This design was run with a modified .lib file in place of the original IHP SG13G2 PDK's. Gate delays, capacitances and power were changed (see the excerpt below), so these are not the results of the original IHP SG13G2. The PDK's .lef, .gds and wire RC files are unchanged.

`src/rtl/ksa_chunk_seq_pkg.sv`:
```
// Shared types for the chunked KSA sequencer: FSM state encoding and slice-index width helper.
package ksa_seq_pkg;

  typedef enum logic [1:0] {IDLE, RUN, DONE} ksa_seq_state_t;

  // A one-bit index is kept even for degenerate slice counts so the index never has zero width.
  function automatic int idx_width(input int nchunk);
    return (nchunk > 1) ? $clog2(nchunk) : 1;
  endfunction

endpackage

```
`src/rtl/ksa_chunk_seq_ksa.sv`:
```
// Combinational Kogge-Stone adder: s = a + b + cin, with s[BITS] as the carry-out.
module ksa_chunk_seq_ksa #(
  parameter int BITS   = 16,
  parameter int LEVELS = $clog2(BITS)
) (
  output logic [BITS:0]   s,
  input  logic [BITS-1:0] a,
  input  logic [BITS-1:0] b,
  input  logic            cin
);

  logic [BITS-1:0] x, g, p, gn, pn;

  always_comb begin
    x = a ^ b;
    g = a & b;
    p = x;
    // Fold the carry-in into bit 0 so every prefix g[i] becomes the carry out of bit i.
    g[0] = g[0] | (x[0] & cin);
    gn = g;
    pn = p;
    for (int l = 0; l < LEVELS; l++) begin
      gn = g;
      pn = p;
      for (int i = (1 << l); i < BITS; i++) begin
        gn[i] = g[i] | (p[i] & g[i - (1 << l)]);
        pn[i] = p[i] & p[i - (1 << l)];
      end
      g = gn;
      p = pn;
    end
    s = {g[BITS-1], x ^ {g[BITS-2:0], cin}};
  end

endmodule

```
`src/rtl/ksa_chunk_seq.sv`:
```
// Wide adder that streams CHUNK-bit slices through one shared KSA, chaining the carry in a register.
// Optional subtract mode (op port) is enabled by defining KSA_SEQ_SUB_EN.
module ksa_chunk_seq
  import ksa_seq_pkg::*;
#(
  parameter int WIDTH  = 64,
  parameter int CHUNK  = 16,
  parameter int LEVELS = $clog2(CHUNK)
) (
  input  logic             clk,
  input  logic             rst_n,
  input  logic             in_valid,
  output logic             in_ready,
  input  logic [WIDTH-1:0] a,
  input  logic [WIDTH-1:0] b,
  input  logic             cin,
`ifdef KSA_SEQ_SUB_EN
  input  logic             op,
`endif
  output logic             out_valid,
  input  logic             out_ready,
  output logic [WIDTH:0]   sum,
  output logic             busy
);

  localparam int NCHUNK = WIDTH / CHUNK;
  localparam int IW     = idx_width(NCHUNK);
  localparam logic [IW-1:0] LAST = IW'(NCHUNK - 1);

  ksa_seq_state_t state, state_next;

  logic [IW-1:0]    idx;
  logic             carry_q;
  logic [WIDTH-1:0] a_q, b_q;
  logic [WIDTH:0]   sum_q;
  logic [CHUNK:0]   ks;
  logic             sub;

`ifdef KSA_SEQ_SUB_EN
  assign sub = op;
`else
  assign sub = 1'b0;
`endif

  ksa_chunk_seq_ksa #(
    .BITS   (CHUNK),
    .LEVELS (LEVELS)
  ) u_ksa (
    .s   (ks),
    .a   (a_q[idx*CHUNK +: CHUNK]),
    .b   (b_q[idx*CHUNK +: CHUNK]),
    .cin (carry_q)
  );

  always_ff @(posedge clk or negedge rst_n) begin
    if (!rst_n) state <= IDLE;
    else        state <= state_next;
  end

  always_comb begin
    state_next = state;
    case (state)
      IDLE:    if (in_valid)         state_next = RUN;
      RUN:     if (idx == LAST)      state_next = DONE;
      DONE:    if (out_ready)        state_next = IDLE;
      default:                       state_next = IDLE;
    endcase
  end

  always_ff @(posedge clk or negedge rst_n) begin
    if (!rst_n) begin
      idx     <= '0;
      carry_q <= 1'b0;
      a_q     <= '0;
      b_q     <= '0;
      sum_q   <= '0;
    end else begin
      case (state)
        IDLE: if (in_valid) begin
          // Subtract is a + ~b + 1, so the incoming carry is forced and cin ignored.
          a_q     <= a;
          b_q     <= sub ? ~b : b;
          carry_q <= sub ? 1'b1 : cin;
          idx     <= '0;
        end
        RUN: begin
          sum_q[idx*CHUNK +: CHUNK] <= ks[CHUNK-1:0];
          carry_q <= ks[CHUNK];
          idx     <= idx + 1'b1;
          if (idx == LAST) sum_q[WIDTH] <= ks[CHUNK];
        end
        default: ;
      endcase
    end
  end

  assign in_ready  = (state == IDLE);
  assign out_valid = (state == DONE);
  assign busy      = (state != IDLE);
  assign sum       = sum_q;

endmodule

```
`config.mk`:
```
export PLATFORM = ihp-sg13g2
export DESIGN_NAME = ksa_chunk_seq
export DESIGN_NICKNAME = d
export VERILOG_FILES = /design/src/rtl/ksa_chunk_seq_pkg.sv /design/src/rtl/ksa_chunk_seq_ksa.sv /design/src/rtl/ksa_chunk_seq.sv
export SDC_FILE = /design/constraint.sdc
export NUM_CORES = 1
export LEC_CHECK = 0
export BUFFER_PORTS_ARGS = -buffer_cell sg13g2_buf_2
export CAP_MARGIN = 20
export CELL_PAD_IN_SITES_DETAIL_PLACEMENT = 1
export CELL_PAD_IN_SITES_GLOBAL_PLACEMENT = 2
export CORE_MARGIN = 22
export CORE_UTILIZATION = 42
export DETAILED_ROUTE_END_ITERATION = 8
export LIB_FILES = /design/modified/sg13g2_stdcell_typ_1p20V_25C.lib
export PLACE_DENSITY_LB_ADDON = 0.12
export SYNTH_ARGS = -nofsm -noshare
export SYNTH_HDL_FRONTEND = slang
export SYNTH_SLANG_ARGS = --single-unit
```
`constraint.sdc`:
```
create_clock -name clk -period 3.3 [get_ports clk]
set_clock_uncertainty 0.1 [all_clocks]
set_input_delay 0.495 -clock clk [delete_from_list [all_inputs] [get_ports clk]]
set_output_delay 0.495 -clock clk [all_outputs]
set_load 0.01 [all_outputs]
```
`ihp-sg13g2_excerpts/config.mk`:
```
# Some lines of ihp-sg13g2/config.mk
# The design's config.mk overrides what is set with ?=.
export DONT_USE_CELLS += \
sg13g2_lgcp_1 \
sg13g2_sighold \
sg13g2_slgcp_1 \
sg13g2_dfrbp_2
export IO_PLACER_V ?= Metal2
export IO_PLACER_H ?= Metal3
export CORE_MARGIN ?= 17.5
export PLACE_DENSITY ?= 0.65
export MIN_ROUTING_LAYER    ?= Metal2
export MAX_ROUTING_LAYER    ?= Metal5
```
`ihp-sg13g2_excerpts/tech.lef`:
```
# Some lines of ihp-sg13g2/lef/sg13g2_tech.lef
LAYER Metal1
  TYPE ROUTING ;
  DIRECTION HORIZONTAL ;
  PITCH 0.42 ;
  WIDTH 0.16 ;
END Metal1
LAYER Metal2
  TYPE ROUTING ;
  DIRECTION VERTICAL ;
  PITCH 0.48 ;
  WIDTH 0.20 ;
END Metal2
LAYER Metal3
  TYPE ROUTING ;
  DIRECTION HORIZONTAL ;
  PITCH 0.42 ;
  WIDTH 0.20 ;
END Metal3
LAYER Metal4
  TYPE ROUTING ;
  DIRECTION VERTICAL ;
  PITCH 0.48 ;
  WIDTH 0.20 ;
END Metal4
LAYER Metal5
  TYPE ROUTING ;
  DIRECTION HORIZONTAL ;
  PITCH 0.42 ;
  WIDTH 0.20 ;
END Metal5
# Some lines of ihp-sg13g2/lef/sg13g2_stdcell.lef
SITE CoreSite
  CLASS CORE ;
  SIZE 0.48 BY 3.78 ;
END CoreSite
```
`ihp-sg13g2_excerpts/setRC.tcl`:
```
# Some lines of ihp-sg13g2/setRC.tcl
# Resistance in kohm and capacitance in pF, per um of wire. Final timing uses extracted values instead.
set_layer_rc -layer Metal2 -resistance 2.53519E-03 -capacitance 1.69121E-04
set_layer_rc -layer Metal3 -resistance 1.54329E-03 -capacitance 1.82832E-04
set_layer_rc -layer Metal4 -resistance 6.31424E-04 -capacitance 1.66454E-04
set_layer_rc -layer Metal5 -resistance 6.84051E-04 -capacitance 8.57431E-05
set_wire_rc -signal -resistance 2.07259E-03 -capacitance 1.73072E-04
set_wire_rc -clock -resistance 2.48603E-03 -capacitance 1.44812E-04
```
`ihp-sg13g2_excerpts/modified/cells.lib`:
```
/* modified .lib: these are not the original PDK's values */
/* Excerpt of the modified library that the flow read. It holds, for a selection of cell families,
   the type with the most instances after synthesis of run 1. Some cells of the worst setup path
   after layout of run 1 are included. Delay tables are given for some arcs of that path, cut to the
   rows and columns near its slews and loads. Of an arc's conditions, only those that set its delay
   on the path are kept. The other tables are samples, cut to their first index points. Everything
   else is left out. */
/* /design/modified/sg13g2_stdcell_typ_1p20V_25C.lib (modified) */
library (sg13g2_stdcell_typ_1p20V_25C) {
  delay_model : table_lookup;
  capacitive_load_unit (1,pf);
  leakage_power_unit : "1pW";
  time_unit : "1ns";
  voltage_unit : "1V";
  nom_voltage : 1.2;
  power_lut_template (POWER_7x7ds1) {
    variable_1 : input_transition_time;
    variable_2 : total_output_net_capacitance;
  }
  lu_table_template (TIMING_DELAY_7x7ds1) {
    variable_1 : input_net_transition;
    variable_2 : total_output_net_capacitance;
  }
  power_lut_template (passive_POWER_7x1ds1) {
    variable_1 : input_transition_time;
  }
  cell (sg13g2_a21oi_1) {
    area : 9.072;
    cell_leakage_power : 186.598;
    pin (Y) {
      direction : "output";
      function : "!((A1*A2)+B1)";
      max_capacitance : 0.3;
    }
    pin (A1) {
      direction : "input";
      capacitance : 0.00325503;
      rise_capacitance : 0.00322479;
      fall_capacitance : 0.00328527;
    }
    pin (A2) {
      direction : "input";
      capacitance : 0.00329345;
      rise_capacitance : 0.00334349;
      fall_capacitance : 0.00324341;
    }
    pin (B1) {
      direction : "input";
      capacitance : 0.00310855;
      rise_capacitance : 0.0031847;
      fall_capacitance : 0.00303241;
    }
  }
  cell (sg13g2_a221oi_1) {
    area : 14.5152;
    pin (Y) {
      direction : "output";
      function : "!((A1*A2)+(B1*B2)+C1)";
      max_capacitance : 0.3;
      timing () {
        related_pin : "A2";
        timing_sense : negative_unate;
        timing_type : combinational;
        when : "(A1 * B1 * !B2 * !C1)";
        cell_rise (TIMING_DELAY_7x7ds1) {
          index_1 ("0.0186, 0.0966");
          index_2 ("0.0234, 0.039");
          values ( \
            "0.254623, 0.364407", \
            "0.279842, 0.389792" \
          );
        }
      }
    }
    pin (A1) {
      direction : "input";
      capacitance : 0.00320387;
      rise_capacitance : 0.00317655;
      fall_capacitance : 0.0032312;
    }
    pin (A2) {
      direction : "input";
      capacitance : 0.00324267;
      rise_capacitance : 0.00329482;
      fall_capacitance : 0.00319053;
    }
    pin (B1) {
      direction : "input";
      capacitance : 0.00315849;
      rise_capacitance : 0.00314951;
      fall_capacitance : 0.00316748;
    }
    pin (B2) {
      direction : "input";
      capacitance : 0.00326224;
      rise_capacitance : 0.00333207;
      fall_capacitance : 0.00319242;
    }
    pin (C1) {
      direction : "input";
      capacitance : 0.00308437;
      rise_capacitance : 0.00316804;
      fall_capacitance : 0.0030007;
    }
  }
  cell (sg13g2_and2_1) {
    area : 9.072;
    cell_leakage_power : 213.296;
    pin (X) {
      direction : "output";
      function : "(A*B)";
      max_capacitance : 0.3;
      timing () {
        related_pin : "A";
        timing_sense : positive_unate;
        timing_type : combinational;
        cell_rise (TIMING_DELAY_7x7ds1) {
          index_1 ("0.0186, 0.0966, 0.174");
          index_2 ("0.001, 0.0234, 0.039");
          values ( \
            "0.0497231, 0.101311, 0.134089", \
            "0.0738654, 0.126184, 0.158904", \
            "0.0897082, 0.142646, 0.175536" \
          );
        }
      }
    }
    pin (A) {
      direction : "input";
      capacitance : 0.00264426;
      rise_capacitance : 0.00264614;
      fall_capacitance : 0.00264237;
    }
    pin (B) {
      direction : "input";
      capacitance : 0.00263756;
      rise_capacitance : 0.00269308;
      fall_capacitance : 0.00258205;
    }
  }
  cell (sg13g2_buf_1) {
    area : 7.2576;
    cell_leakage_power : 161.063;
    pin (X) {
      direction : "output";
      function : "A";
      max_capacitance : 0.3;
      timing () {
        related_pin : "A";
        timing_sense : positive_unate;
        timing_type : combinational;
        cell_rise (TIMING_DELAY_7x7ds1) {
          index_1 ("0.0966, 0.174, 0.3294");
          index_2 ("0.0234, 0.039, 0.0648, 0.108");
          values ( \
            "0.11789, 0.152371, 0.209105, 0.304169", \
            "0.134915, 0.169331, 0.22616, 0.321097", \
            "0.160136, 0.194487, 0.25106, 0.345885" \
          );
        }
      }
    }
    pin (A) {
      direction : "input";
      capacitance : 0.00301031;
      rise_capacitance : 0.00304933;
      fall_capacitance : 0.00297129;
    }
  }
  cell (sg13g2_dfrbpq_1) {
    area : 48.9888;
    cell_leakage_power : 745.353;
    pin (Q) {
      direction : "output";
      function : "IQ";
      max_capacitance : 0.3;
      timing () {
        related_pin : "CLK";
        timing_sense : non_unate;
        timing_type : rising_edge;
        cell_rise (TIMING_DELAY_7x7ds1) {
          index_1 ("0.0186, 0.0966");
          index_2 ("0.039, 0.0648");
          values ( \
            "0.219844, 0.279496", \
            "0.251601, 0.310956" \
          );
        }
      }
    }
    pin (CLK) {
      direction : "input";
      capacitance : 0.0034898;
      rise_capacitance : 0.00374138;
      fall_capacitance : 0.00319628;
      internal_power () {
        rise_power (passive_POWER_7x1ds1) {
          index_1 ("0.0186, 0.0966");
          values ( \
            "0.0082851, 0.00799537" \
          );
        }
      }
    }
    pin (D) {
      direction : "input";
      capacitance : 0.00178872;
      rise_capacitance : 0.00177601;
      fall_capacitance : 0.00180145;
    }
    pin (RESET_B) {
      direction : "input";
      capacitance : 0.00640919;
      rise_capacitance : 0.0064217;
      fall_capacitance : 0.00639876;
    }
    ff (IQ,IQN) {
      clear : "RESET_B'";
      clocked_on : "CLK";
      next_state : "D";
    }
  }
  cell (sg13g2_inv_1) {
    area : 5.4432;
    cell_leakage_power : 131.677;
    pin (Y) {
      direction : "output";
      function : "!(A)";
      max_capacitance : 0.3;
      timing () {
        related_pin : "A";
        timing_sense : negative_unate;
        timing_type : combinational;
        cell_rise (TIMING_DELAY_7x7ds1) {
          index_1 ("0.0186, 0.0966");
          index_2 ("0.001, 0.0234");
          values ( \
            "0.0160405, 0.0662196", \
            "0.0310701, 0.0993556" \
          );
        }
      }
    }
    pin (A) {
      direction : "input";
      capacitance : 0.0029248;
      rise_capacitance : 0.00297758;
      fall_capacitance : 0.00287202;
    }
  }
  cell (sg13g2_mux2_1) {
    area : 18.144;
    cell_leakage_power : 544.409;
    pin (X) {
      direction : "output";
      function : "(!S*A0)+(S*A1)";
      max_capacitance : 0.3;
      internal_power () {
        related_pin : "S";
        rise_power (POWER_7x7ds1) {
          index_1 ("0.0186, 0.0966, 0.174");
          index_2 ("0.001, 0.0234, 0.039");
          values ( \
            "0.00717065, 0.00747132, 0.00749305", \
            "0.00709849, 0.00738392, 0.00743005", \
            "0.00707384, 0.00730334, 0.007352" \
          );
        }
      }
    }
    pin (A0) {
      direction : "input";
      capacitance : 0.00294738;
      rise_capacitance : 0.00299239;
      fall_capacitance : 0.00290236;
    }
    pin (A1) {
      direction : "input";
      capacitance : 0.00305769;
      rise_capacitance : 0.00310251;
      fall_capacitance : 0.00301286;
    }
    pin (S) {
      direction : "input";
      capacitance : 0.00535333;
      rise_capacitance : 0.00540239;
      fall_capacitance : 0.00530427;
    }
  }
  cell (sg13g2_mux4_1) {
    area : 38.1024;
    pin (X) {
      direction : "output";
      function : "(A0*(!S0*!S1))+(A1*(S0*!S1))+(A2*(!S0*S1))+(A3*(S0*S1))";
      max_capacitance : 0.3;
      timing () {
        related_pin : "S0";
        timing_sense : negative_unate;
        timing_type : combinational;
        when : "(A2 * !A3 * S1)";
        cell_fall (TIMING_DELAY_7x7ds1) {
          index_1 ("0.174, 0.3294");
          index_2 ("0.001, 0.0234, 0.039");
          values ( \
            "0.202554, 0.265512, 0.296631", \
            "0.231541, 0.29435, 0.325343" \
          );
        }
      }
    }
    pin (A0) {
      direction : "input";
      capacitance : 0.00294934;
      rise_capacitance : 0.00299543;
      fall_capacitance : 0.00290326;
    }
    pin (A1) {
      direction : "input";
      capacitance : 0.00292532;
      rise_capacitance : 0.00296858;
      fall_capacitance : 0.00288208;
    }
    pin (A2) {
      direction : "input";
      capacitance : 0.00294791;
      rise_capacitance : 0.00299217;
      fall_capacitance : 0.00290366;
    }
    pin (A3) {
      direction : "input";
      capacitance : 0.00301338;
      rise_capacitance : 0.00305639;
      fall_capacitance : 0.00297035;
    }
    pin (S0) {
      direction : "input";
      capacitance : 0.00874371;
      rise_capacitance : 0.0104205;
      fall_capacitance : 0.00706691;
    }
    pin (S1) {
      direction : "input";
      capacitance : 0.00531913;
      rise_capacitance : 0.0053777;
      fall_capacitance : 0.00526057;
    }
  }
  cell (sg13g2_nand2_1) {
    area : 7.2576;
    cell_leakage_power : 170.616;
    pin (Y) {
      direction : "output";
      function : "!(A*B)";
      max_capacitance : 0.3;
      timing () {
        related_pin : "A";
        timing_sense : negative_unate;
        timing_type : combinational;
        cell_rise (TIMING_DELAY_7x7ds1) {
          index_1 ("0.0186, 0.0966, 0.174");
          index_2 ("0.001, 0.0234, 0.039");
          values ( \
            "0.0215821, 0.0825173, 0.123591", \
            "0.0415203, 0.123037, 0.165576", \
            "0.0514703, 0.155143, 0.202762" \
          );
        }
      }
    }
    pin (A) {
      direction : "input";
      capacitance : 0.00383829;
      rise_capacitance : 0.00389376;
      fall_capacitance : 0.00378281;
    }
    pin (B) {
      direction : "input";
      capacitance : 0.0039609;
      rise_capacitance : 0.00411772;
      fall_capacitance : 0.00380407;
    }
  }
  cell (sg13g2_nor2_1) {
    area : 7.2576;
    cell_leakage_power : 114.434;
    pin (Y) {
      direction : "output";
      function : "!(A+B)";
      max_capacitance : 0.3;
      timing () {
        related_pin : "A";
        timing_sense : negative_unate;
        timing_type : combinational;
        cell_rise (TIMING_DELAY_7x7ds1) {
          index_1 ("0.0186, 0.0966");
          index_2 ("0.001, 0.0234, 0.039");
          values ( \
            "0.04027, 0.166, 0.252188", \
            "0.0629862, 0.195878, 0.282356" \
          );
        }
      }
    }
    pin (A) {
      direction : "input";
      capacitance : 0.00325353;
      rise_capacitance : 0.00322303;
      fall_capacitance : 0.00328402;
    }
    pin (B) {
      direction : "input";
      capacitance : 0.00312339;
      rise_capacitance : 0.00320226;
      fall_capacitance : 0.00304451;
    }
  }
  cell (sg13g2_o21ai_1) {
    area : 9.072;
    cell_leakage_power : 169.698;
    pin (Y) {
      direction : "output";
      function : "!((A1+A2)*B1)";
      max_capacitance : 0.3;
      timing () {
        related_pin : "A2";
        timing_sense : negative_unate;
        timing_type : combinational;
        cell_rise (TIMING_DELAY_7x7ds1) {
          index_1 ("0.0186, 0.0966");
          index_2 ("0.001, 0.0234, 0.039");
          values ( \
            "0.0584838, 0.216364, 0.323736", \
            "0.0878974, 0.251992, 0.359716" \
          );
        }
      }
      internal_power () {
        related_pin : "B1";
        rise_power (POWER_7x7ds1) {
          index_1 ("0.0186, 0.0966");
          index_2 ("0.001, 0.0234");
          values ( \
            "0.00103568, 0.00134975", \
            "0.000941892, 0.00120541" \
          );
        }
      }
    }
    pin (A1) {
      direction : "input";
      capacitance : 0.00404586;
      rise_capacitance : 0.00415702;
      fall_capacitance : 0.0039347;
    }
    pin (A2) {
      direction : "input";
      capacitance : 0.00400872;
      rise_capacitance : 0.00423305;
      fall_capacitance : 0.00378439;
    }
    pin (B1) {
      direction : "input";
      capacitance : 0.00385156;
      rise_capacitance : 0.00395954;
      fall_capacitance : 0.00374357;
    }
  }
  cell (sg13g2_or2_1) {
    area : 9.072;
    cell_leakage_power : 275.748;
    pin (X) {
      direction : "output";
      function : "(A+B)";
      max_capacitance : 0.3;
      timing () {
        related_pin : "A";
        timing_sense : positive_unate;
        timing_type : combinational;
        cell_rise (TIMING_DELAY_7x7ds1) {
          index_1 ("0.0186, 0.0966");
          index_2 ("0.001, 0.0234");
          values ( \
            "0.0467844, 0.101543", \
            "0.0776302, 0.132823" \
          );
        }
      }
    }
    pin (A) {
      direction : "input";
      capacitance : 0.00306125;
      rise_capacitance : 0.00304953;
      fall_capacitance : 0.00307296;
    }
    pin (B) {
      direction : "input";
      capacitance : 0.00284843;
      rise_capacitance : 0.00291271;
      fall_capacitance : 0.00278413;
    }
  }
  cell (sg13g2_xnor2_1) {
    area : 14.5152;
    cell_leakage_power : 323.313;
    pin (Y) {
      direction : "output";
      function : "!(A^B)";
      max_capacitance : 0.3;
      timing () {
        related_pin : "A";
        timing_sense : non_unate;
        timing_type : combinational;
        cell_rise (TIMING_DELAY_7x7ds1) {
          index_1 ("0.0186, 0.0966, 0.174");
          index_2 ("0.0234, 0.039, 0.0648");
          values ( \
            "0.165909, 0.245949, 0.37835", \
            "0.194539, 0.274902, 0.407386", \
            "0.219267, 0.300324, 0.43286" \
          );
        }
      }
    }
    pin (A) {
      direction : "input";
      capacitance : 0.00601532;
      rise_capacitance : 0.00605083;
      fall_capacitance : 0.0059798;
    }
    pin (B) {
      direction : "input";
      capacitance : 0.00544449;
      rise_capacitance : 0.00546728;
      fall_capacitance : 0.0054217;
    }
  }
}
```
The following results are with the modified .lib, not the original.
# Word-level counts from Yosys, hierarchy flattened
# Index checks and enable logic that the tools add are counted.
[op_classes]
addsub = 2
eq_ne = 6
n_shift = 4
n_mux = 10
n_bitwise = 137
reduce_logical = 6
[op_table]
columns = ["op", "count"]
rows = [
  ["$shiftx A64 B7 Y16", 2],
  ["$and A1 B1 Y1", 84],
  ["$bwmux W65", 1],
  ["$shift A16 B34 Y65 const A", 1],
  ["$shiftx A16 B34 Y65", 1],
  ["$or A1 B1 Y1", 50],
  ["$neg A6 Y34", 1],
  ["$xor A16 B16 Y16", 2],
  ["$and A16 B16 Y16", 1],
  ["$mux W2", 4],
  ["$pmux W2 S3", 1],
  ["$eq A2 B2 Y1 const B", 2],
  ["$ne A2 B2 Y1 const B", 2],
  ["$pmux W2 S2", 1],
  ["$reduce_and A2 Y1", 2],
  ["$reduce_bool A2 Y1", 2],
  ["$reduce_and A3 Y1", 1],
  ["$add A2 B1 Y2 const B", 1],
  ["$eq A2 B1 Y1 const B", 1],
  ["$logic_not A2 Y1", 1],
  ["$mux W1", 2],
  ["$ne A2 B1 Y1 const B", 1],
  ["$pmux W1 S2", 1],
]
[totals]
reg_bits = 198

# Depth between registers and ports, before layout
# Gate-level depths: netlist of run 1.
[logic_depth]
depth_word = 14
ltp_mapped = 14
depth_no_buf = 10

# By module
# From an unflattened synthesis of run 1, not the netlist that was laid out.
[unflattened]
cells_unflattened = 643
area_unflattened_um2 = 17247.3
[by_module_without_submodules]
columns = ["module", "n_inst", "cells_per_inst", "area_each_um2"]
rows = [
  ["ksa_chunk_seq", 1, 479, 15529.4],
  ["ksa_chunk_seq_ksa", 1, 164, 1718.0],
]

# Worst setup path after synthesis of run 1
# Ideal clock, no wire load.
[synth_timing]
kind = "register to register"
from = "reg idx[0]"
to = "reg sum_q[14], in the netlist sum[14]"
arrival_ps = 1778
path_slack_ps = 1311
path_stages_with_launch = 13
cell_sequence = "dfrbpq_1 -> buf_16 -> mux4_1 -> o21ai_1 -> nand3_1 -> a221oi_1 -> a21oi_2 -> a221oi_1 -> buf_4 -> nor3_2 -> nor4_2 -> nand4_1 -> o21ai_1"
[synth_via]
elab_chain_len = 13
[synth_rtl]
columns = ["element", "line", "source"]
rows = [
  ["from (decl)", "ksa_chunk_seq.sv:32", "logic [IW-1:0] idx;"],
  ["from (signal assigned)", "ksa_chunk_seq.sv:89", "idx <= idx + 1'b1;"],
  ["$shiftx A64 B7 Y16, on equally long branches", "ksa_chunk_seq.sv:50, ksa_chunk_seq.sv:51", ""],
  ["$xor A16 B16 Y16", "ksa_chunk_seq_ksa.sv:15", "x = a ^ b;"],
  ["$and A1 B1 Y1", "ksa_chunk_seq_ksa.sv:19", "g[0] = g[0] | (x[0] & cin);"],
  ["$or A1 B1 Y1", "ksa_chunk_seq_ksa.sv:19", ""],
  ["$and A1 B1 Y1", "ksa_chunk_seq_ksa.sv:26", "gn[i] = g[i] | (p[i] & g[i - (1 << l)]);"],
  ["$or A1 B1 Y1", "ksa_chunk_seq_ksa.sv:26", ""],
  ["$and A1 B1 Y1", "ksa_chunk_seq_ksa.sv:26", ""],
  ["$or A1 B1 Y1", "ksa_chunk_seq_ksa.sv:26", ""],
  ["$and A1 B1 Y1", "ksa_chunk_seq_ksa.sv:26", ""],
  ["$or A1 B1 Y1", "ksa_chunk_seq_ksa.sv:26", ""],
  ["$xor A16 B16 Y16", "ksa_chunk_seq_ksa.sv:32", "s = {g[BITS-1], x ^ {g[BITS-2:0], cin}};"],
  ["$shiftx A16 B34 Y65", "ksa_chunk_seq.sv:87", "sum_q[idx*CHUNK +: CHUNK] <= ks[CHUNK-1:0];"],
  ["$bwmux W65 (*)", "ksa_chunk_seq.sv:87", ""],
  ["to (signal, indexed assignment)", "ksa_chunk_seq.sv:87", ""],
  ["to (signal, indexed assignment)", "ksa_chunk_seq.sv:90", "if (idx == LAST) sum_q[WIDTH] <= ks[CHUNK];"],
  ["to (decl)", "ksa_chunk_seq.sv:35", "logic [WIDTH:0] sum_q;"],
]
# Every way passes the cells marked *; elsewhere a longest branch is shown, timed or not.
# A chain may end at the register's enable or synchronous reset.

# Final worst setup path of run 1
[layout_timing]
from = "reg idx[0]"
to = "reg sum_q[13], in the netlist sum[13]"
# The elaborated chain is that of the path after synthesis.

# The excerpt's cells in the synthesized netlist of run 1
[synth_cells_by_type]
columns = ["cell_type", "count", "area_um2"]
rows = [
  ["dfrbpq_1", 198, 9699.8],
  ["mux2_1", 136, 2467.6],
  ["o21ai_1", 72, 653.2],
  ["nand2_1", 68, 493.5],
  ["buf_1", 42, 304.8],
  ["mux4_1", 32, 1219.3],
  ["nor2_1", 31, 225.0],
  ["xnor2_1", 22, 319.3],
  ["a21oi_1", 11, 99.8],
  ["or2_1", 11, 99.8],
  ["and2_1", 6, 54.4],
  ["a221oi_1", 4, 58.1],
  ["inv_1", 4, 21.8],
  ["other types (17)", 90, 1017.7],
  ["all cells", 727, 16734.0],
]

# Slew, load and delay along the final worst setup path of run 1
# Extracted parasitics: loads include the wires, and delays are computed at the effective capacitance, not at the whole load.
[layout_path_start]
kind = "register to register"
launch_clock_arrival_ns = 0.3243
[layout_path_arcs]
columns = ["cell_type", "pins", "edge_in_out", "input_wire_delay_ns", "in_slew_ns", "load_cap_pF", "arc_delay_ns"]
rows = [
  ["dfrbpq_1", "CLK -> Q", "rise -> rise", 0.0000, 0.0249, 0.0606, 0.2717],
  ["buf_2", "A -> X", "rise -> rise", 0.0010, 0.2071, 0.1005, 0.2144],
  ["buf_1", "A -> X", "rise -> rise", 0.0028, 0.1658, 0.0972, 0.2942],
  ["mux4_1", "S0 -> X", "rise -> fall", 0.0004, 0.3143, 0.0238, 0.2922],
  ["nor2_1", "A -> Y", "fall -> rise", 0.0004, 0.0804, 0.0104, 0.1132],
  ["a21oi_1", "A2 -> Y", "rise -> fall", 0.0001, 0.1033, 0.0098, 0.0919],
  ["o21ai_1", "A2 -> Y", "fall -> rise", 0.0001, 0.0640, 0.0107, 0.1454],
  ["a21oi_2", "B1 -> Y", "rise -> fall", 0.0002, 0.1396, 0.0089, 0.0491],
  ["a221oi_1", "A2 -> Y", "fall -> rise", 0.0000, 0.0578, 0.0267, 0.2900],
  ["buf_1", "A -> X", "rise -> rise", 0.0007, 0.3078, 0.0416, 0.1963],
  ["o21ai_1", "A1 -> Y", "rise -> fall", 0.0007, 0.1386, 0.0044, 0.0989],
  ["a21oi_1", "A1 -> Y", "fall -> rise", 0.0000, 0.0572, 0.0070, 0.0766],
  ["xnor2_1", "A -> Y", "rise -> rise", 0.0001, 0.0699, 0.0273, 0.2046],
  ["o21ai_1", "A1 -> Y", "rise -> fall", 0.0006, 0.2209, 0.0067, 0.1279],
]
[layout_capture]
arrival_ns = 2.7978
required_time_ns = 3.4082
path_slack_ns = 0.6103

The following results are with the modified .lib, not the original.
==> impl_metrics.py, run 1 <==
metrics = {
    "cells_and_area": {
        "area.growth.synth_to_final_pct": 21.5,
        "nNetsFinal": 1150,
        "fillers": 2362,
        "n_antenna_cell": 0,
        "drive_above_1_share_pct": 25.5,
        "ff_latch_area_sq_um": 9700,
        "multi_input_area_sq_um": 6600,
    },
    "sta": {
        "finalMaxSlewViolations": 0,
        "drv_fanout": 1,
        "rsz0062_at_grt": "false",
        "hold_violations": 0,
        "fmax_mhz": 372,
        "period_share_pct": 81.5,
        "relSlewSlack_pct": 81.3,
        "setup_viol": 0,
        "tightest_slew_ns": 0.468,
        "post-route-min-period_ns": 2.69,
        "finalSetupTns_ns": 0,
    },
    "global_route": {
        "first_global_vias": 7312,
        "grt_max_degree": 17,
        "grt_usage_pct": 8.28,
        "grt_overflow": 0,
        "grt_pass1_wl_mm": 55.2,
        "grt_antenna_before_repair": 0,
    },
    "synth": {
        "syn_avg_cell_area_sq_um": 23.0,
        "syn_inst": 727,
        "synth_nets": 860,
        "ys_types": 30,
        "synth-seq-cells": 198,
        "netlist_area_sq_um": 16700,
        "ys_warn_count": 1,
        "ys_seq_area_share_pct": 58.0,
    },
    "route": {
        "wl_mm": 37.5,
        "vias": 6538,
        "remaining_drc_errors": 0,
        "antenna_left": 0,
        "first_pass_iters": 4,
        "vias_per_cell": 6.40,
        "wl_per_cell_um": 36.7,
        "drt_iter0_markers": 270,
    },
    "cts": {
        "cts-resized-gates": 0,
        "clk_latency_ns": 0.32,
        "ctsHtreeMaxLevel": 5,
        "cts_setup_buffers": 0,
        "cts_hold_buf": 0,
        "clk_pin_slew_ns": 0.02,
        "cts-root-buf": "buf_8",
        "clk_path_buf_depth": 3,
        "cts_tree": "built",
        "numClockSinks": 198,
        "cts_buffers": 49,
    },
    "setup_path": {
        "worst_ep_arrival_time_ns": 2.80,
        "crit_type": "flip-flop to flip-flop",
        "critPathCaptureType": "flip-flop",
        "crit_required_ns": 3.41,
        "crit_fanout": 8,
        "startpoint_type": "flip-flop",
    },
    "floorplan": {
        "die_h_um": 244,
        "die_w_um": 244,
        "core_sq_um": 39200,
        "io_pins": 201,
        "rows": 52,
        "die_area_sq_um": 59300,
        "tap_cells": 0,
        "start_util_pct": 42.7,
    },
    "outcome": {
        "status": "complete, but fails checks",
        "violations": "max-fanout violations",
    },
    "placement": {
        "io_buffers": 200,
        "gp_congestion": 0.558,
        "hpwlAfterDp_mm": 30.2,
    },
    "min_path": {
        "hold_path.class": "flip-flop to flip-flop",
    },
    "flow_run": {
        "timing.max_cap.violations": 0,
    },
}
stage by stage:
| step | area [sq um] | worst slack (ns) | instances | hold WS [ns] | util (%) |
|---|---|---|---|---|---|
| 4_1_cts | 20300 | 0.598 | 1021 | 0.154 | 51.9 |
| 3_3_place_gp | 18800 | 0.748 | 966 | 0.144 | 48.0 |
| 6_report | 20300 | 0.610 | 1021 | 0.151 | 51.9 |
| 3_5_place_dp | 18800 | 0.628 | 966 | 0.148 | 48.0 |
| 2_1_floorplan | 16700 | 1.31 | 727 | 0.142 | - |
| 5_1_grt | 20300 | 0.408 | 1021 | 0.164 | 51.9 |
area by class of cell:
cell class / count / area share (%)
inverters: 4 / 0.107
clock buffers: 55 / 7.66
multi-input cells: 476 / 32.4
flip-flops and latches: 198 / 47.7
repair buffers: 288 / 12.1
per-layer routing:
metal	wire length, um	up-vias	global-route usage [%]	part of all wire, %
Metal1	-	3376	-	-
Metal2	19100	3102	19.5	51
Metal3	18000	60	14.2	48
Metal4	336	0	0	0.90
Metal5	0	-	0	0
flip-flops by register name, summed over array words and instances, names as in the netlist:
name / cells
state: 2
sum: 65
carry_q: 1
idx: 2
a_q: 64
b_q: 64
worst paths after layout:
| path | from | endpoint | slack (ns) | cells past startpoint |
|---|---|---|---|---|
| setup / recovery | idx[0] | sum[13] | 0.61 | 13 |
| hold / removal | sum[58] | sum[58] | 0.15 | 2 |
| setup reg to reg | idx[0] | sum[13] | 0.61 | 13 |
| hold reg to reg | sum[58] | sum[58] | 0.15 | 2 |
| max in group asynchronous | rst_n | sum[21] | 1.96 | 5 |
| min in group asynchronous | rst_n | b_q[53] | 0.29 | 1 |
cell usage in the layout, fill, tap and decap left out, types with 9 or more instances in the layout:
cell        n
a21o_1     10
a21oi_1    11
buf_1      86
buf_16     16
buf_2     208
buf_8      33
dfrbpq_1  198
mux2_1    136
mux4_1     32
nand2_1    68
nand2b_1    9
nand3_1    18
nor2_1     31
nor3_1     11
o21ai_1    72
or2_1      11
xnor2_1    22
cells in the mapped netlist:
library cell	n	area, sq um
buf_1	42	305
buf_4	2	29.0
nor2b_1	6	54.4
nor4_2	1	21.8
nor3_1	11	99.8
and2_1	6	54.4
a21oi_2	1	14.5
mux2_1	136	2470
nand2b_1	9	81.6
xor2_1	8	116
a21o_1	10	127
a21oi_1	11	99.8
dfrbpq_1	198	9700
buf_2	4	36.3
and4_1	1	14.5
nand3_1	18	163
mux4_1	32	1220
o21ai_1	72	653
or3_1	3	38.1
nor3_2	1	16.3
nand4_1	5	54.4
and3_1	4	50.8
a22oi_1	5	54.2
a221oi_1	4	58.1
buf_16	1	45.4
inv_1	4	21.8
or2_1	11	99.8
nor2_1	31	225
nand2_1	68	494
xnor2_1	22	319
kinds of logic after synthesis:
family	count (synthesis)	synth area share, %
compound gates	103	6.02
xor+xnor	30	2.60
buf+inv	53	2.61
flops	198	58.0
mux	168	22.0
simple gates	175	8.77
worst max-delay path: stages (launching register included):
cell and delay, ns:
dfrbpq_1 0.27, buf_2 0.21, buf_1 0.29, mux4_1 0.29, nor2_1 0.11, a21oi_1 0.09, o21ai_1 0.15, a21oi_2 0.05
a221oi_1 0.29, buf_1 0.20, o21ai_1 0.10, a21oi_1 0.08, xnor2_1 0.20, o21ai_1 0.13
Power of run 1 is not shown: default switching activity piles up to over one toggle a cycle in this logic, so the estimate is an artifact.
==> run 2: changes to the inputs <==
Settings changed: CORE_UTILIZATION 42 to 36.
Clock period 3.3 ns to 2.3 ns, I/O delays scaled along.
The following results are with the modified .lib, not the original.
==> run 2 against run 1 <==
The run still ends with max-fanout violations unresolved. Via count increased by 0.64%. Maximum frequency increased by 26%. Worst setup slack got worse by 0.44 ns. Routed wire length increased by 3.4%. Flip-flop and latch count unchanged. First-iteration DRC count decreased by 26%. Cell area increased by 1.2%. Global-route usage decreased by 0.78 points. Critical path depth increased by 2. Die area increased by 14%. Largest cell class unchanged.
==> impl_metrics.py, run 2 (synthesis results as in run 1) <==
metrics = {
    "outcome": {
        "status": "complete, but fails checks",
        "violations": "max-fanout violations",
    },
    "setup_path": {
        "crit_start": "idx[0]",
        "path_buf_inv": 5,
        "worst_ep_arrival_time_ns": 2.24,
        "crit_required_ns": 2.41,
        "slowest_delay_ns": 0.21,
        "reg2reg_from": "idx[0]",
        "reg2reg_slack_ns": 0.17,
        "startpoint_type": "flip-flop",
        "cp_slowest_cell": "mux4_1",
        "crit_family": "compound AO/OA/AOI/OAI gates",
        "ff2ff_path_depth": 15,
        "crit_path_frequent_cell": "buf_2",
        "regToRegEndpoint": "sum[62]",
        "critical_path.cell_chain": "buf_8, mux4_1, o21ai_1, buf_2, nand3_1, a221oi_1, buf_2, a21oi_2, a221oi_1, buf_2, nor3_1, nor4_2, nand4_1, buf_2, o21ai_1",
        "critPathCaptureType": "flip-flop",
        "crit_type": "flip-flop to flip-flop",
        "crit_fanout": 8,
    },
    "global_route": {
        "grt_use_metal4_pct": 0,
        "grt_max_degree": 17,
        "metal2_usage_pct": 16.8,
        "metal3_usage_pct": 13.5,
        "grt_usage_pct": 7.51,
        "grt_pass1_wl_mm": 57.4,
        "first_global_vias": 7450,
        "grt_antenna_before_repair": 0,
        "grt_overflow": 0,
        "grt.busiest_layer": "Metal2",
    },
    "sta": {
        "drv_fanout": 1,
        "period_share_pct": 92.7,
        "relSlewSlack_pct": 83.3,
        "fmax_mhz": 469,
        "setup_viol": 0,
        "hold_violations": 0,
        "post-route-min-period_ns": 2.13,
        "finalMaxSlewViolations": 0,
        "finalSetupTns_ns": 0,
        "setup_ws_ns": 0.168,
        "tightest_slew_ns": 0.420,
    },
    "cts": {
        "ctsHtreeMaxLevel": 5,
        "clk_path_buf_depth": 3,
        "cts_tree": "built",
        "cts-root-buf": "buf_8",
        "cts_buffers": 49,
        "numClockSinks": 198,
        "cts_hold_buf": 0,
        "clk_pin_slew_ns": 0.02,
        "clk_latency_ns": 0.33,
    },
    "cells_and_area": {
        "largest_reg_flops": 65,
        "area.growth.synth_to_final_pct": 22.9,
        "nNetsFinal": 1174,
        "n_antenna_cell": 0,
        "drive_above_1_share_pct": 26.9,
        "final_cell_mix": "buf_2, dfrbpq_1, mux2_1",
        "final_common_cell": "buf_2",
        "final_cells": 1045,
    },
    "floorplan": {
        "tap_cells": 0,
        "rows": 56,
        "io_pins": 201,
        "start_util_pct": 36.7,
        "die_area_sq_um": 67400,
        "die_h_um": 260,
        "die_w_um": 260,
        "core_sq_um": 45600,
    },
    "placement": {
        "hpwlAfterDp_mm": 31.1,
        "dp_cells": 977,
        "pre_cts_slack_ns": -0.00406,
        "gp_congestion": 0.574,
        "io_buffers": 200,
    },
    "min_path": {
        "hp-start": "a[21]",
        "hold_end": "a_q[21]",
        "hold_path.class": "primary input to flip-flop",
        "hold_depth": 2,
    },
    "route": {
        "first_pass_iters": 4,
        "vias_per_cell": 6.30,
        "wl_per_cell_um": 37.1,
        "remaining_drc_errors": 0,
        "wl_mm": 38.8,
        "vias": 6580,
        "drt_iter0_markers": 199,
        "antenna_left": 0,
    },
    "flow_run": {
        "timing.max_cap.violations": 0,
    },
}
==> run 2: repair_timing <==
item / in CTS / in global routing
pin swaps: 0 / 5
setup buffers: 0 / 13
resized for setup: 2 / 11
endpoints found under the setup margin: 4 / 19
hold endpoints to repair: 0 / 0
==> run 2: stage by stage <==
stage	utilization [%]	hold slack, ns	cell area [sq um]
3_5_place_dp	41.4	0.149	18900
5_1_grt	45.1	0.0331	20600
3_3_place_gp	41.4	0.144	18900
4_1_cts	44.8	0.0437	20400
2_1_floorplan	-	0.142	16700
6_report	45.1	0.0739	20600
==> run 2: worst reg2reg max path, stage by stage, from the launching register on <==
cell and delay, ns:
dfrbpq_1 0.18, buf_8 0.09, mux4_1 0.21, o21ai_1 0.11
buf_2 0.09, nand3_1 0.10, a221oi_1 0.14, buf_2 0.10
a21oi_2 0.06, a221oi_1 0.14, buf_2 0.11, nor3_1 0.06
nor4_2 0.16, nand4_1 0.18, buf_2 0.11, o21ai_1 0.09
==> run 2: worst max path at each step <==
| stage | end | slack (ns) | depth (start not counted) |
|---|---|---|---|
| 2_1_floorplan | sum[14] | 0.31 | 12 |
| 3_3_place_gp | sum[30] | 0.10 | 14 |
| 3_5_place_dp | sum[63] | -0.004 | 15 |
| 4_1_cts | sum[62] | 0.02 | 13 |
| 5_1_grt | sum[62] | -0.01 | 15 |
| 6_report | sum[62] | 0.17 | 15 |
==> run 2: cell type report <==
class,count,area [sq um]
clock buffers,55,1560
fillers,2902,25000
inverters,4,21.8
multi-input cells,476,6600
flip-flops and latches,198,9700
repair buffers,312,2690
==> run 2: per-layer routing <==
metal / up-vias / routed length, um / part of all wire (%)
Metal5: - / 0 / 0
Metal4: 0 / 286 / 0.74
Metal3: 52 / 19200 / 50
Metal2: 3106 / 19200 / 50
Metal1: 3422 / - / -
Power of run 2 is left out for the same reason.
==> run 3: changes to the inputs <==
==> constraint.sdc (replaced) <==
create_clock -name clk -period 2.3 [get_ports clk]
set_clock_uncertainty 0.1 [all_clocks]
set_input_delay 0.46 -clock clk [delete_from_list [all_inputs] [get_ports clk]]
set_output_delay 0.46 -clock clk [all_outputs]
set_load 0.01 [all_outputs]
The following results are with the modified .lib, not the original.
==> run 3 against run 2 <==
The flow still finishes with violations (max-fanout violations). Routed wire length fell by 0.68%. Register-to-register slack about the same. Flip-flop and latch count is the same.
==> impl_metrics.py, run 3 (synthesis results as in run 1) <==
metrics = {
    "placement": {
        "gp_congestion": 0.577,
        "io_buffers": 200,
        "hpwlAfterDp_mm": 31.2,
        "pre_cts_slack_ns": 0.0341,
        "dp_cells": 980,
    },
    "sta": {
        "tightest_slew_ns": 0.442,
        "finalMaxSlewViolations": 0,
        "period_share_pct": 92.5,
        "drv_fanout": 1,
        "rsz0062_at_grt": "true",
        "hold_ws_ns": 0.151,
        "post-route-min-period_ns": 2.13,
        "setup_ws_ns": 0.172,
        "setup_viol": 0,
        "fmax_mhz": 470,
        "relSlewSlack_pct": 82.4,
        "hold_violations": 0,
    },
    "route": {
        "first_pass_iters": 4,
        "vias": 6567,
        "remaining_drc_errors": 0,
        "wl_mm": 38.5,
        "wl_per_cell_um": 36.8,
        "vias_per_cell": 6.28,
        "antenna_left": 0,
        "drt_iter0_markers": 205,
    },
    "min_path": {
        "hold_path.class": "flip-flop to flip-flop",
        "hp-start": "sum[42]",
    },
    "global_route": {
        "first_global_vias": 7467,
        "grt_max_degree": 17,
        "grt_overflow": 0,
        "grt_antenna_before_repair": 0,
        "grt_usage_pct": 7.48,
        "grt_pass1_wl_mm": 57.1,
    },
    "setup_path": {
        "crit_fanout": 8,
        "reg2reg_from": "idx[0]",
        "startpoint_type": "flip-flop",
        "crit_required_ns": 2.41,
        "crit_start": "idx[0]",
        "crit_type": "flip-flop to flip-flop",
        "critPathCaptureType": "flip-flop",
        "worst_ep_arrival_time_ns": 2.23,
    },
    "floorplan": {
        "die_h_um": 260,
        "die_w_um": 260,
        "io_pins": 201,
        "tap_cells": 0,
        "start_util_pct": 36.7,
        "die_area_sq_um": 67400,
        "core_sq_um": 45600,
        "rows": 56,
    },
    "cts": {
        "clk_latency_ns": 0.32,
        "numClockSinks": 198,
        "clk_pin_slew_ns": 0.03,
        "ctsHtreeMaxLevel": 5,
        "cts_buffers": 49,
        "cts-root-buf": "buf_8",
        "cts_tree": "built",
        "clk_path_buf_depth": 3,
    },
    "outcome": {
        "status": "complete, but fails checks",
        "violations": "max-fanout violations",
    },
    "cells_and_area": {
        "final_cell_mix": "buf_2, dfrbpq_1, mux2_1",
        "fillers": 2926,
        "largest_reg_flops": 65,
        "final_cells": 1045,
        "n_antenna_cell": 0,
        "nNetsFinal": 1174,
        "area.growth.synth_to_final_pct": 23.0,
        "final_common_cell": "buf_2",
        "drive_above_1_share_pct": 26.5,
    },
    "flow_run": {
        "timing.max_cap.violations": 0,
    },
}
-- run 3: changes by cell type in the layout (fill, tap and decap cells not counted) --
cell | previous run | this run
and4_2 | 1 | 0
and4_1 | 0 | 1
buf_2 | 224 | 219
buf_8 | 34 | 35
buf_4 | 2 | 3
buf_1 | 91 | 94
-- run 3: worst paths after layout --
path,endpoint,slack [ns],cells after the start
max,sum[62],0.17,14
min,sum[42],0.15,2
max reg2reg,sum[62],0.17,14
min reg2reg,sum[42],0.15,2
max in group asynchronous,a_q[31],1.21,4
min in group asynchronous,a_q[33],0.40,2
-- run 3: repair_timing --
item | 4_1_cts | 5_1_grt
setup buffers | 0 | 10
hold buffers | 0 | 0
endpoints found under the setup margin | 0 | 17
endpoints found under the hold margin | 0 | 0
resized for setup | 0 | 6
-- run 3: final cells by class --
cell class,count,area (sq um),share of cell area [%]
Sequential cell,198,9700,47.1
Timing Repair Buffer,312,2710,13.1
Clock buffer,55,1560,7.57
Multi-Input combinational cell,476,6600,32.0
Inverter,4,21.8,0.106
-- run 3: through the flow --
step / TNS, ns / instance area, sq um / util [%]
2_1_floorplan: 0 / 16700 / -
3_3_place_gp: 0 / 18900 / 41.5
3_5_place_dp: 0 / 18900 / 41.5
4_1_cts: 0 / 20500 / 44.9
5_1_grt: -0.000267 / 20600 / 45.1
6_report: 0 / 20600 / 45.1
-- run 3: critical path: stages, from the launching register on --
cell      delay, ns
dfrbpq_1       0.18
buf_8          0.09
mux4_1         0.21
o21ai_1        0.12
buf_2          0.09
nand3_1        0.09
a221oi_1       0.21
a21oi_2        0.10
a221oi_1       0.14
buf_2          0.11
nor3_1         0.06
nor4_2         0.16
nand4_1        0.16
buf_1          0.12
o21ai_1        0.10
-- run 3: routing by layer --
layer | track usage, % | vias to the layer above | routed length, um
Metal3 | 13.5 | 24 | 19200
Metal1 | - | 3424 | -
Metal2 | 16.7 | 3119 | 19200
Metal4 | 0 | 0 | 150
Metal5 | 0 | - | 0
Power of run 3 is left out for the same reason.
